**src/rtl/uart_pkg.sv**
```systemverilog
// Shared UART definitions: parity modes, receiver state encoding and the
// baud divider helper used by both the receiver and the transmitter.
package uart_pkg;

   localparam int PAR_NONE = 0;
   localparam int PAR_ODD  = 1;
   localparam int PAR_EVEN = 2;

   typedef enum logic [2:0] {
      ST_IDLE  = 3'd0,
      ST_START = 3'd1,
      ST_DATA  = 3'd2,
      ST_PAR   = 3'd3,
      ST_STOP  = 3'd4,
      ST_BRK   = 3'd5
   } rx_state_t;

   // Rounded to nearest, so 12 MHz / 115200 yields 104.
   function automatic int baud_div(input int clk_hz, input int baud);
      return (clk_hz + baud / 2) / baud;
   endfunction

endpackage

```
**src/rtl/sync_fifo.sv**
```systemverilog
// First-word-fall-through FIFO; a push into a full FIFO is accepted only when
// a pop happens in the same cycle, otherwise it is dropped and o_drop is raised.
module sync_fifo #(
   parameter int WIDTH = 8,
   parameter int DEPTH = 16
) (
   input  logic                     clk,
   input  logic                     rst,
   input  logic                     i_push,
   input  logic [WIDTH-1:0]         i_push_data,
   input  logic                     i_pop,
   output logic [WIDTH-1:0]         o_rd_data,
   output logic                     o_empty,
   output logic                     o_full,
   output logic [$clog2(DEPTH):0]   o_count,
   output logic                     o_drop
);

   localparam int AW = $clog2(DEPTH);
   localparam logic [AW:0] FULL_CNT = DEPTH[AW:0];

   logic [WIDTH-1:0] r_mem [DEPTH];
   logic [AW-1:0]    r_wr_ptr;
   logic [AW-1:0]    r_rd_ptr;
   logic [AW:0]      r_count;
   logic             w_do_push;
   logic             w_do_pop;

   assign o_empty   = (r_count == '0);
   assign o_full    = (r_count == FULL_CNT);
   assign o_count   = r_count;
   assign o_rd_data = r_mem[r_rd_ptr];

   assign w_do_pop  = i_pop && !o_empty;
   assign w_do_push = i_push && (!o_full || i_pop);
   assign o_drop    = i_push && !w_do_push;

   always_ff @(posedge clk) begin
      if (rst) begin
         r_wr_ptr <= '0;
         r_rd_ptr <= '0;
         r_count  <= '0;
      end else begin
         if (w_do_push) r_wr_ptr <= r_wr_ptr + 1'b1;
         if (w_do_pop)  r_rd_ptr <= r_rd_ptr + 1'b1;
         if (w_do_push && !w_do_pop)
            r_count <= r_count + 1'b1;
         else if (w_do_pop && !w_do_push)
            r_count <= r_count - 1'b1;
      end
   end

   always_ff @(posedge clk) begin
      if (w_do_push) r_mem[r_wr_ptr] <= i_push_data;
   end

endmodule

```
**src/rtl/uart_rx_fifo.sv**
```systemverilog
// Oversampling UART receiver (LSB first, optional parity, one stop bit) that
// queues good bytes in a sync_fifo and flags frame/parity/overflow errors.
module uart_rx_fifo
   import uart_pkg::*;
#(
   parameter int CLKS_PER_BIT = 104,
   parameter int DATA_BITS    = 8,
   parameter int FIFO_DEPTH   = 16,
   parameter int PARITY       = 0
) (
   input  logic                          clk,
   input  logic                          rst,
   input  logic                          rx_in,
   input  logic                          rd_en,
   output logic [DATA_BITS-1:0]          rd_data,
   output logic                          empty,
   output logic                          full,
   output logic [$clog2(FIFO_DEPTH):0]   count,
   output logic                          frame_err,
   output logic                          parity_err,
   output logic                          overflow,
   output rx_state_t                     dbg_state
);

   localparam int TW = $clog2(CLKS_PER_BIT);
   localparam int BW = $clog2(DATA_BITS);
   localparam logic [TW-1:0] HALF_M1  = TW'(CLKS_PER_BIT / 2 - 1);
   localparam logic [TW-1:0] BIT_M1   = TW'(CLKS_PER_BIT - 1);
   localparam logic [BW-1:0] LAST_BIT = BW'(DATA_BITS - 1);

   rx_state_t            r_state;
   rx_state_t            w_state_nxt;
   logic [1:0]           r_sync;
   logic [1:0]           r_warm;
   logic                 r_armed;
   logic [TW-1:0]        r_tick;
   logic [BW-1:0]        r_bit_cnt;
   logic [DATA_BITS-1:0] r_shift;
   logic                 r_par_ok;
   logic                 r_frame_err;
   logic                 r_parity_err;
   logic                 r_overflow;
   logic                 w_rx_s;
   logic                 w_sample;
   logic                 w_push;
   logic                 w_fe;
   logic                 w_pe;
   logic                 w_drop;

   assign w_rx_s     = r_sync[1];
   assign w_sample   = (r_state == ST_START) ? (r_tick == HALF_M1) : (r_tick == BIT_M1);
   assign dbg_state  = r_state;
   assign frame_err  = r_frame_err;
   assign parity_err = r_parity_err;
   assign overflow   = r_overflow;

   always_ff @(posedge clk) begin
      if (rst) r_state <= ST_IDLE;
      else     r_state <= w_state_nxt;
   end

   always_comb begin
      w_state_nxt = r_state;
      w_push      = 1'b0;
      w_fe        = 1'b0;
      w_pe        = 1'b0;
      unique case (r_state)
         ST_IDLE:  if (r_armed && !w_rx_s) w_state_nxt = ST_START;
         ST_START: if (w_sample) w_state_nxt = w_rx_s ? ST_IDLE : ST_DATA;
         ST_DATA:  if (w_sample && (r_bit_cnt == LAST_BIT))
                      w_state_nxt = (PARITY != PAR_NONE) ? ST_PAR : ST_STOP;
         ST_PAR:   if (w_sample) w_state_nxt = ST_STOP;
         ST_STOP:  if (w_sample) begin
                      if (w_rx_s) begin
                         w_state_nxt = ST_IDLE;
                         w_push      = r_par_ok;
                         w_pe        = !r_par_ok;
                      end else begin
                         w_state_nxt = ST_BRK;
                         w_fe        = 1'b1;
                      end
                   end
         ST_BRK:   if (w_rx_s) w_state_nxt = ST_IDLE;
         default:  w_state_nxt = ST_IDLE;
      endcase
   end

   // r_warm marks when the synchroniser holds real pin samples; a start is only
   // accepted after the line has been seen high, so a low line at reset is ignored.
   always_ff @(posedge clk) begin
      if (rst) begin
         r_sync       <= 2'b11;
         r_warm       <= 2'b00;
         r_armed      <= 1'b0;
         r_tick       <= '0;
         r_bit_cnt    <= '0;
         r_shift      <= '0;
         r_par_ok     <= 1'b1;
         r_frame_err  <= 1'b0;
         r_parity_err <= 1'b0;
         r_overflow   <= 1'b0;
      end else begin
         r_sync  <= {r_sync[0], rx_in};
         r_warm  <= {r_warm[0], 1'b1};
         r_armed <= r_armed || (r_warm[1] && w_rx_s);
         if ((r_state == ST_IDLE) || (r_state == ST_BRK) || w_sample)
            r_tick <= '0;
         else
            r_tick <= r_tick + 1'b1;
         if (r_state == ST_IDLE) begin
            r_bit_cnt <= '0;
            r_par_ok  <= 1'b1;
         end
         if ((r_state == ST_DATA) && w_sample) begin
            r_shift   <= {w_rx_s, r_shift[DATA_BITS-1:1]};
            r_bit_cnt <= r_bit_cnt + 1'b1;
         end
         if ((r_state == ST_PAR) && w_sample)
            r_par_ok <= (((^r_shift) ^ w_rx_s) == (PARITY == PAR_ODD));
         r_frame_err  <= w_fe;
         r_parity_err <= w_pe;
         r_overflow   <= w_drop;
      end
   end

   sync_fifo #(
      .WIDTH (DATA_BITS),
      .DEPTH (FIFO_DEPTH)
   ) u_fifo (
      .clk         (clk),
      .rst         (rst),
      .i_push      (w_push),
      .i_push_data (r_shift),
      .i_pop       (rd_en),
      .o_rd_data   (rd_data),
      .o_empty     (empty),
      .o_full      (full),
      .o_count     (count),
      .o_drop      (w_drop)
   );

endmodule
```
**config.mk**
```make
export PLATFORM = asap7
export DESIGN_NAME = uart_rx_fifo
export DESIGN_NICKNAME = d
export VERILOG_FILES = /design/src/rtl/uart_pkg.sv /design/src/rtl/sync_fifo.sv /design/src/rtl/uart_rx_fifo.sv
export SDC_FILE = /design/constraint.sdc
export NUM_CORES = 1
export LEC_CHECK = 0
export BUFFER_PORTS_ARGS = -buffer_cell BUFx2_ASAP7_75t_R
export CAP_MARGIN = 5
export CORE_AREA = 1 1 15.4 15.6
export CORNER = WC
export CTS_CLUSTER_DIAMETER = 25
export DETAILED_ROUTE_END_ITERATION = 8
export DIE_AREA = 0 0 16.4 16.6
export PLACE_DENSITY_LB_ADDON = 0.15
export SLEW_MARGIN = 20
export SYNTH_ARGS = -nofsm -noshare
export SYNTH_HDL_FRONTEND = slang
export SYNTH_SLANG_ARGS = --single-unit
```
**constraint.sdc**
```tcl
# times in ps, capacitances in fF
create_clock -name clk -period 734 [get_ports clk]
set_input_delay 36.7 -clock clk [delete_from_list [all_inputs] [get_ports clk]]
set_output_delay 36.7 -clock clk [all_outputs]
set_load 1 [all_outputs]
```
==> results of run 1 <==
[cells by family after synthesis]
kind of cell	Yosys count	synth area share, %
buffers and inverters	182	10.0
DFF	175	40.6
adders and majority gates	2	0.325
AOI/OAI and AO/OA	268	22.8
xor gates and xnor gates	16	2.04
and+or+nand+nor	337	24.2
[worst max path at each step]
| stage | endpoint | slack, ps | cells past startpoint |
|---|---|---|---|
| 2_1_floorplan | u_fifo.o_count[2]$_SDFFE_PP0P_ | 139 | 10 |
| 3_3_place_gp | u_fifo.o_count[3]$_SDFFE_PP0P_ | 110 | 10 |
| 3_5_place_dp | u_fifo.o_count[3]$_SDFFE_PP0P_ | 85 | 10 |
| 4_1_cts | u_fifo.o_count[3]$_SDFFE_PP0P_ | 80 | 10 |
| 5_1_grt | u_fifo.o_count[3]$_SDFFE_PP0P_ | 52 | 10 |
| 6_report | u_fifo.o_count[3]$_SDFFE_PP0P_ | 71 | 10 |
[cells in the mapped netlist (2+ instances only)]
cell,n
NAND2x1,201
AND4x1,5
AND5x1,2
OR4x1,8
BUFx4f,5
AND2x2,23
OR2x2,17
BUFx3,17
OA21x2,132
DFFHQNx1,175
XOR2x2,5
FAx1,2
AOI21x1,14
AND3x1,28
BUFx6f,7
AO221x1,2
OAI21x1,14
OA211x2,71
NAND2x2,2
OR3x1,26
BUFx12f,6
OR5x1,15
INVx1,95
BUFx2,51
XNOR2x2,11
AO21x1,31
NOR2x1,9
[power breakdown]
| group | total [mW] | leakage [nW] | internal [mW] | switching, mW |
|---|---|---|---|---|
| Clock | 0.198 | 114 | 0.110 | 0.0878 |
| Combinational | 0.165 | 1270 | 0.0816 | 0.0819 |
| Sequential | 0.244 | 452 | 0.234 | 0.0103 |
[worst max-delay path: stages (launching register included)]
cell and delay [ps]:
DFFHQNx1 133, NAND2x2 35, OR4x1 88, NOR2x1 46, AND3x1 59, INVx1 26, FAx1 69, FAx1 61
AND4x1 43, OR3x1 53, AOI21x1 20
[flip-flops by register name (all words and copies together) (netlist names), 3 cells and up, named ones only]
name and cells:
dbg_state 3, r_shift 8, u_fifo.r_rd_ptr 4, r_tick 7, u_fifo.o_count 5, u_fifo.r_mem 128, u_fifo.r_wr_ptr 4, r_bit_cnt 3
[cell usage in the layout (no fill, tap or decap), types with 20 or more instances in the layout]
master and instances:
NAND2x1 201, AND3x1 28, OR3x1 26, AO21x1 31, OA211x2 71, BUFx2 37
BUFx10 20, OA21x2 132, DFFHQNx1 173, INVx1 95, AND2x2 23
[per-layer routing]
layer	routed length (um)	global-route usage, %
M7	0	0
M6	0	0
M5	21	1.47
M4	180	2.45
M3	1100	19.9
M2	883	24.1
[cell type report]
class,count,area (um^2)
clock buffer,22,4.62
timing repair buffer,39,2.90
sequential,175,51.1
inverter,96,4.21
tap,106,3.09
fill,1048,76.0
clock inverter,10,1.65
multi-input combinational,623,62.0
[timing repair]
item	4_1_cts	5_1_grt
endpoints found under the hold margin	11	0
hold buffers	7	0
setup buffers	0	0
==> metrics.cfg, run 1 <==
[run_status]
status = finished, final reports clean

[finish]
antennaDiodeCount = 0
drive_gt1_share_pct = 35.0
layout.cells.non_filler = 1071
post-route-util_pct = 63.0
final_cell_area_um2 = 130
syn2layout_area_growth_pct = 3.12
fin_nets = 958

[hold_path]
hp-start = rst
whs_endpoint = dbg_state[1]$_SDFFE_PP0P_
hold_path_class = primary input to flop
hold_path_depth = 5

[grt]
grt_pass1_vias = 7212
grt_max_degree = 57
grt_overflow = 0
grt_pass1_wl_um = 3520
grt_use_total_pct = 9.85

[sta]
period_needed_ps = 663
rsz0062_at_grt = no
post-route-period-util_pct = 90.3
skew_ps = 9.32
fin_ws_ps = 71.2
fin_tns_setup_ps = 0
setup_violations = 0
clock.fmax_mhz = 1510
worst_hold_slack_ps = 9.25
finalHoldViolations = 0
max_slew_margin_pct = 25.6
worstMarginPinSlew_ps = 238
slew_viol_final = 0

[die]
start_util_pct = 61.1
die_x_um = 16.4
dieHeight_um = 16.6
row_count = 53
die_area_um2 = 272
ios = 25
core_um2 = 206

[routing]
wl_per_cell_um = 2.04
avgViaCountPerCell = 7.44
drc = 0
first_pass_iters = 4
detail-route-antenna-nets = 0
vias = 7963
wirelength_um = 2190
drt_iter0_drc = 148

[synth]
ys_types = 33
ys_async_sr_fraction_pct = 0
synth-seq-cells = 175
synth_fp_nets = 986
synth.largest_area_cell = DFFHQNx1
avgSynthCellArea_um2 = 0.128
synthTopCellsByArea = DFFHQNx1, NAND2x1, OA21x2
postSynthCellCount = 980
syn_area_um2 = 126
seq_area_frac_synth_pct = 40.6
yosysWarnings = 1
yosys.area.top_type_share_pct = 40.6
synthFlopType = DFFHQNx1

[setup_path]
path_class = flop to flop
crit_fanout = 10
required_ps = 832
reg2regPathDepth = 10
r2r_end = u_fifo.o_count[3]$_SDFFE_PP0P_
setup.worst_path.end_class = flop
cp.arrival_ps = 761
r2r_slack_ps = 71
critPathLaunch = dbg_state[0]$_SDFFE_PP0P_
reg2reg_from = dbg_state[0]$_SDFFE_PP0P_
critPathLaunchType = flop

[place]
dp_slack_ps = 85.1
gp_congestion = 0.548
port_buffers = 24
hpwlAfterDp_um = 1440
dp.cells = 1032
dpl-instance-area_um2 = 123

[clock_tree]
cts.sinks = 175
path_clk_slew_ps = 26
cts_tree = done
htree_levels = 4
insertion_delay_ps = 125
cts_root_buffer = BUFx4
cts_resized = 0
clock_path_buffers = 2
cts_made_buffers = 17

[power]
leakagePower_nw = 1840
p_total_mw = 0.607
power.density_nw_per_um2 = 4690
ir_drop_v = 0.00194

[job]
maxCapViolCount = 0

Note: power is estimated with default switching activity, not from simulation.
==> run 2, diff against run 1 <==
--- a/config.mk
+++ b/config.mk
@@ -12,6 +12,7 @@
 export CTS_CLUSTER_DIAMETER = 25
 export DETAILED_ROUTE_END_ITERATION = 8
 export DIE_AREA = 0 0 16.4 16.6
+export MAX_ROUTING_LAYER = M5
 export PLACE_DENSITY_LB_ADDON = 0.15
 export SLEW_MARGIN = 20
 export SYNTH_ARGS = -nofsm -noshare
==> metrics.cfg, run 2 (synthesized netlist as in run 1, its figures left out) <==
[run_status]
status = finished, final reports clean  ; unchanged

[sta]
rsz0062_at_grt = no  ; unchanged
finalHoldViolations = 0  ; unchanged
post-route-period-util_pct = 91.8  ; was 90.3%
skew_ps = 9.30  ; was 9.32 ps
period_needed_ps = 674  ; was 663 ps
slew_viol_final = 0  ; unchanged
worstMarginPinSlew_ps = 240  ; was 238 ps
setup_violations = 0  ; unchanged
max_slew_margin_pct = 24.9  ; was 25.6%
fin_ws_ps = 60.2  ; was 71.2 ps
fin_tns_setup_ps = 0  ; unchanged
clock.fmax_mhz = 1480  ; was 1510 MHz

[power]
leakagePower_nw = 1870  ; was 1840 nW
clkPwrFrac_pct = 35.9  ; was 32.6%
seqPwrFrac_pct = 39.0  ; was 40.2%
power_switching_mw = 0.177  ; was 0.180 mW
combPwrFrac_pct = 25.1  ; was 27.1%
swShare_pct = 27.6  ; was 29.6%
ir_drop_v = 0.00203  ; was 0.00194 V
power.density_nw_per_um2 = 4920  ; was 4690 nW/um^2
p_int_mw = 0.462  ; was 0.426 mW

[clock_tree]
htree_levels = 4  ; unchanged
insertion_delay_ps = 125  ; about the same
clock_path_buffers = 2  ; unchanged
cts.sinks = 175  ; unchanged
cts_made_buffers = 17  ; unchanged
cts_resized = 0  ; unchanged
cts_setup_buffers = 0  ; unchanged
cts_root_buffer = BUFx4  ; unchanged
cts_tree = done  ; unchanged
path_clk_slew_ps = 26  ; about the same
cts-hold-fix-buffers = 7  ; unchanged

[routing]
detail-route-antenna-nets = 0  ; unchanged
wl_m2_um = 903  ; was 883 um
wirelength_um = 2210  ; was 2190 um
drc = 0  ; unchanged
first_pass_iters = 4  ; unchanged
wl_m4_um = 155  ; was 180 um
wl_m3_um = 1130  ; was 1100 um
vias = 7967  ; was 7963
drt_iter0_drc = 165  ; was 148
avgViaCountPerCell = 7.44  ; about the same
wl_per_cell_um = 2.06  ; was 2.04 um

[job]
maxCapViolCount = 0  ; unchanged

[finish]
syn2layout_area_growth_pct = 3.61  ; was 3.12%
fin_nets = 958  ; unchanged
drive_gt1_share_pct = 35.0  ; unchanged
layout.cells.non_filler = 1071  ; unchanged
largest_register_ffs = 128  ; unchanged
nFillCells = 1076  ; was 1048
antennaDiodeCount = 0  ; unchanged
final_common_cell = NAND2x1  ; unchanged
largestRegisters = u_fifo.r_mem (128), r_shift (8), r_tick (7)  ; unchanged
layout_common_cells = NAND2x1, DFFHQNx1, OA21x2  ; unchanged
regMostFlops = u_fifo.r_mem  ; unchanged
post-route-util_pct = 63.3  ; was 63.0%

[die]
ios = 25  ; unchanged
row_count = 53  ; unchanged
start_util_pct = 61.1  ; unchanged
die_area_um2 = 272  ; unchanged
core_um2 = 206  ; unchanged
dieHeight_um = 16.6  ; unchanged
die_x_um = 16.4  ; unchanged

[setup_path]
critPathLaunchType = flop  ; unchanged
cpLargestDelayFamily = flip-flops  ; was simple AND/OR/NAND/NOR gates
worstPathCellList = BUFx5 -> NAND2x1 -> OA211x2 -> OR3x1 -> AND3x1 -> AO21x1 -> BUFx2  ; was NAND2x2 -> OR4x1 -> NOR2x1 -> AND3x1 -> INVx1 -> FAx1 -> FAx1 -> AND4x1 -> OR3x1 -> AOI21x1
crit_fanout = 36  ; was 10
crit_buf_inv = 2  ; was 1
cp.arrival_ps = 637  ; was 761 ps
cp_slowest_cell = DFFHQNx3  ; was DFFHQNx1
cpPeakStageDelay_ps = 177  ; was 133 ps
required_ps = 697  ; was 832 ps
path_class = flop to output port  ; was flop to flop
setup.worst_path.end_class = output port  ; was flop

[grt]
gr-usage-m2_pct = 23.9  ; was 24.1%
grtUsagem4_pct = 1.88  ; was 2.45%
grt_pass1_vias = 7397  ; was 7212
grt_overflow = 0  ; unchanged
busiest_layer = M2  ; unchanged
grt_max_degree = 49  ; was 57
grt_pass1_wl_um = 3550  ; was 3520 um
m3_usage_pct = 20.8  ; was 19.9%
grt_use_total_pct = 13.0  ; was 9.85%

[hold_path]
hold_path_class = primary input to flop  ; unchanged

[place]
hpwlAfterDp_um = 1460  ; was 1440 um
port_buffers = 24  ; unchanged
dp.cells = 1032  ; unchanged
dp_slack_ps = 92.5  ; was 85.1 ps
gp_congestion = 0.587  ; was 0.548

## run 2: worst register-to-register path: cells and delay by family (launching register included)
family                   cells  stage delay (ps)
AO/OA/AOI/OAI                1               18
buffers and inverters        1               26
adder cells (fa/ha/maj)      2              127
AND/OR/NAND/NOR              6              323
flip-flops                   1              133
## run 2: power groups by stage
| stage | clock, mW | sequential [mW] | combinational [mW] |
|---|---|---|---|
| 2_1_floorplan | 0 | 0.246 | 0.146 |
| 3_3_place_gp | 0 | 0.257 | 0.158 |
| 3_5_place_dp | 0 | 0.258 | 0.160 |
| 4_1_cts | 0.231 | 0.250 | 0.161 |
| 5_1_grt | 0.238 | 0.250 | 0.168 |
| 6_report | 0.230 | 0.250 | 0.161 |
## run 2: metrics by stage
stage	total power, mW	hold WS, ps	instance area (um^2)
6_report	0.641	8.88	130
5_1_grt	0.657	7.30	130
4_1_cts	0.642	6.53	130
3_5_place_dp	0.417	68.0	123
3_3_place_gp	0.415	67.9	123
2_1_floorplan	0.392	53.1	126
## run 2: area by class of cell
cell class	instances	area, um^2	share of cell area (%)
Multi-Input combinational cell	623	62.0	47.6
Sequential cell	175	51.1	39.2
Clock buffer	27	6.27	4.82
Inverter	96	4.21	3.24
Tap cell	106	3.09	2.37
Timing Repair Buffer	39	3.02	2.32
Clock inverter	5	0.496	0.381
## run 2: worst paths after layout
path | start | to | slack, ps | cells after the start
worst max register to register | dbg_state[0]$_SDFFE_PP0P_ | u_fifo.o_count[3]$_SDFFE_PP0P_ | 82 | 10
worst max-delay path | flop | rd_data[5] | 60 | 7
worst min register to register | r_sync[0]$_SDFF_PP1_ | r_sync[1]$_SDFF_PP1_ | 68 | 1
worst min-delay path | rst | dbg_state[1]$_SDFFE_PP0P_ | 9 | 5
## run 2: layer usage
metal / up-vias / part of all wire, %
M1: 3187 / -
M2: 4419 / 41
M3: 342 / 51
M4: 19 / 7.0
M5: 0 / 1.0
M6: 0 / 0
M7: - / 0
==> run 3, diff against run 2 <==
==> constraint.sdc (replaced) <==
# times in ps, capacitances in fF
create_clock -name clk -period 734 [get_ports clk]
set_input_delay 146.8 -clock clk [delete_from_list [all_inputs] [get_ports clk]]
set_output_delay 146.8 -clock clk [all_outputs]
set_load 1 [all_outputs]
==> metrics.cfg, run 3 (synthesized netlist as in run 1, its figures left out) <==
[run_status]
status = finished, final reports clean  ; unchanged

[sta]
rsz0062_at_grt = no  ; unchanged
clock.fmax_mhz = 1390  ; was 1480 MHz
max_slew_margin_pct = 25.0  ; was 24.9%
period_needed_ps = 718  ; was 674 ps
finalHoldViolations = 0  ; unchanged
setup_violations = 0  ; unchanged
slew_viol_final = 0  ; unchanged
fin_ws_ps = 15.9  ; was 60.2 ps
post-route-period-util_pct = 97.8  ; was 91.8%
skew_ps = 10.7  ; was 9.30 ps
worstMarginPinSlew_ps = 240  ; about the same
fin_tns_setup_ps = 0  ; unchanged
worst_hold_slack_ps = 56.0  ; was 8.88 ps

[power]
power.density_nw_per_um2 = 4620  ; was 4920 nW/um^2
ir_drop_v = 0.00183  ; was 0.00203 V
leakagePower_nw = 1860  ; was 1870 nW

[grt]
grt_overflow = 0  ; unchanged
grt_pass1_wl_um = 3570  ; was 3550 um
grt_use_total_pct = 13.2  ; was 13.0%
grt_pass1_vias = 7185  ; was 7397
grt_max_degree = 38  ; was 49

[die]
dieHeight_um = 16.6  ; unchanged
row_count = 53  ; unchanged
start_util_pct = 61.1  ; unchanged
core_um2 = 206  ; unchanged
die_area_um2 = 272  ; unchanged
ios = 25  ; unchanged
die_x_um = 16.4  ; unchanged

[routing]
wl_m4_um = 137  ; was 155 um
avgViaCountPerCell = 7.44  ; about the same
wl_m2_um = 960  ; was 903 um
wl_m3_um = 1130  ; about the same
detail-route-antenna-nets = 0  ; unchanged
drt_iter0_drc = 192  ; was 165
vias = 8031  ; was 7967
first_pass_iters = 4  ; unchanged
drc = 0  ; unchanged
wirelength_um = 2250  ; was 2210 um
wl_per_cell_um = 2.09  ; was 2.06 um

[place]
dpl-instance-area_um2 = 123  ; about the same
hpwlAfterDp_um = 1510  ; was 1460 um
gp_congestion = 0.608  ; was 0.587
port_buffers = 24  ; unchanged
dp_slack_ps = 75.0  ; was 92.5 ps

[finish]
drive_gt1_share_pct = 35.7  ; was 35.0%
syn2layout_area_growth_pct = 3.33  ; was 3.61%
layout_common_cells = NAND2x1, DFFHQNx1, OA21x2  ; unchanged
fin_nets = 966  ; was 958
largestRegisters = u_fifo.r_mem (128), r_shift (8), r_tick (7)  ; unchanged
regMostFlops = u_fifo.r_mem  ; unchanged
post-route-util_pct = 63.2  ; was 63.3%
nFillCells = 1039  ; was 1076
final_cell_area_um2 = 130  ; about the same
final_common_cell = NAND2x1  ; unchanged
antennaDiodeCount = 0  ; unchanged
largest_register_ffs = 128  ; unchanged

[clock_tree]
path_clk_slew_ps = 25  ; was 26 ps
cts_root_buffer = BUFx4  ; unchanged
clock_path_buffers = 2  ; unchanged
cts_tree = done  ; unchanged
cts_made_buffers = 17  ; unchanged
htree_levels = 4  ; unchanged
insertion_delay_ps = 127  ; was 125 ps
cts.sinks = 175  ; unchanged

[setup_path]
path_class = flop to output port  ; unchanged
r2r_slack_ps = 82  ; about the same
required_ps = 587  ; was 697 ps
r2r_end = u_fifo.o_count[3]$_SDFFE_PP0P_  ; unchanged
cp.arrival_ps = 571  ; was 637 ps
critPathLaunchType = flop  ; unchanged
reg2regPathDepth = 10  ; unchanged
reg2reg_from = dbg_state[0]$_SDFFE_PP0P_  ; unchanged
setup.worst_path.end_class = output port  ; unchanged
crit_fanout = 20  ; was 36
worstSetupEndpoint = rd_data[6]  ; was rd_data[5]

[job]
maxCapViolCount = 0  ; unchanged

[hold_path]
hold_path_class = primary input to flop  ; unchanged

-- run 3: cell type report --
cell class	instances	area [um^2]	share of cell area [%]
timing repair buffer	47	4.18	3.22
inverter	96	4.23	3.26
multi-input combinational	623	62.0	47.8
tap	106	3.09	2.38
clock inverter	10	0.919	0.708
sequential	175	51.1	39.3
clock buffer	22	4.32	3.32
-- run 3: where the power goes --
part / leakage, nW / internal [mW] / switching (mW)
logic: 1310 / 0.0862 / 0.0817
clock network: 104 / 0.101 / 0.0851
registers: 452 / 0.234 / 0.0102
total: 1860 / 0.421 / 0.177
-- run 3: worst max-delay path: stages (launching register included) --
cell and delay [ps]:
DFFHQNx2 100, BUFx4f 46, BUFx10 46, BUFx10 47, OA211x2 54, AO21x1 38, AO21x1 34, AO21x1 36
BUFx2 33
-- run 3: worst min-delay path by stage --
stage / from / end / slack [ps] / cells after the start
3_5_place_dp: r_sync[0]$_SDFF_PP1_ / r_sync[1]$_SDFF_PP1_ / 69 / 1
3_3_place_gp: r_sync[0]$_SDFF_PP1_ / r_sync[1]$_SDFF_PP1_ / 68 / 1
4_1_cts: rx_in / r_sync[0]$_SDFF_PP1_ / 54 / 2
2_1_floorplan: r_sync[0]$_SDFF_PP1_ / r_sync[1]$_SDFF_PP1_ / 67 / 1
5_1_grt: rx_in / r_sync[0]$_SDFF_PP1_ / 46 / 2
6_report: rx_in / r_sync[0]$_SDFF_PP1_ / 56 / 2
-- run 3: metal layers --
| layer | vias up | track usage (%) | share of wire (%) |
|---|---|---|---|
| M1 | 3204 | - | - |
| M6 | 0 | - | 0 |
| M3 | 360 | 20.3 | 50 |
| M7 | - | - | 0 |
| M2 | 4447 | 24.8 | 43 |
| M5 | 0 | 1.65 | 1.0 |
| M4 | 20 | 2.41 | 6.1 |
-- run 3: repair_timing --
action                     CTS  global route
pin swaps                    0             0
setup endpoints to repair    8             8
gates resized for setup      2             2
setup buffers                1             5
hold buffers                 0             0
-- run 3: stage by stage --
stage | instances | power (mW)
floorplan | 980 | 0.392
global placement | 1032 | 0.411
detailed placement | 1037 | 0.415
CTS | 1070 | 0.597
global route | 1079 | 0.616
finish | 1079 | 0.600
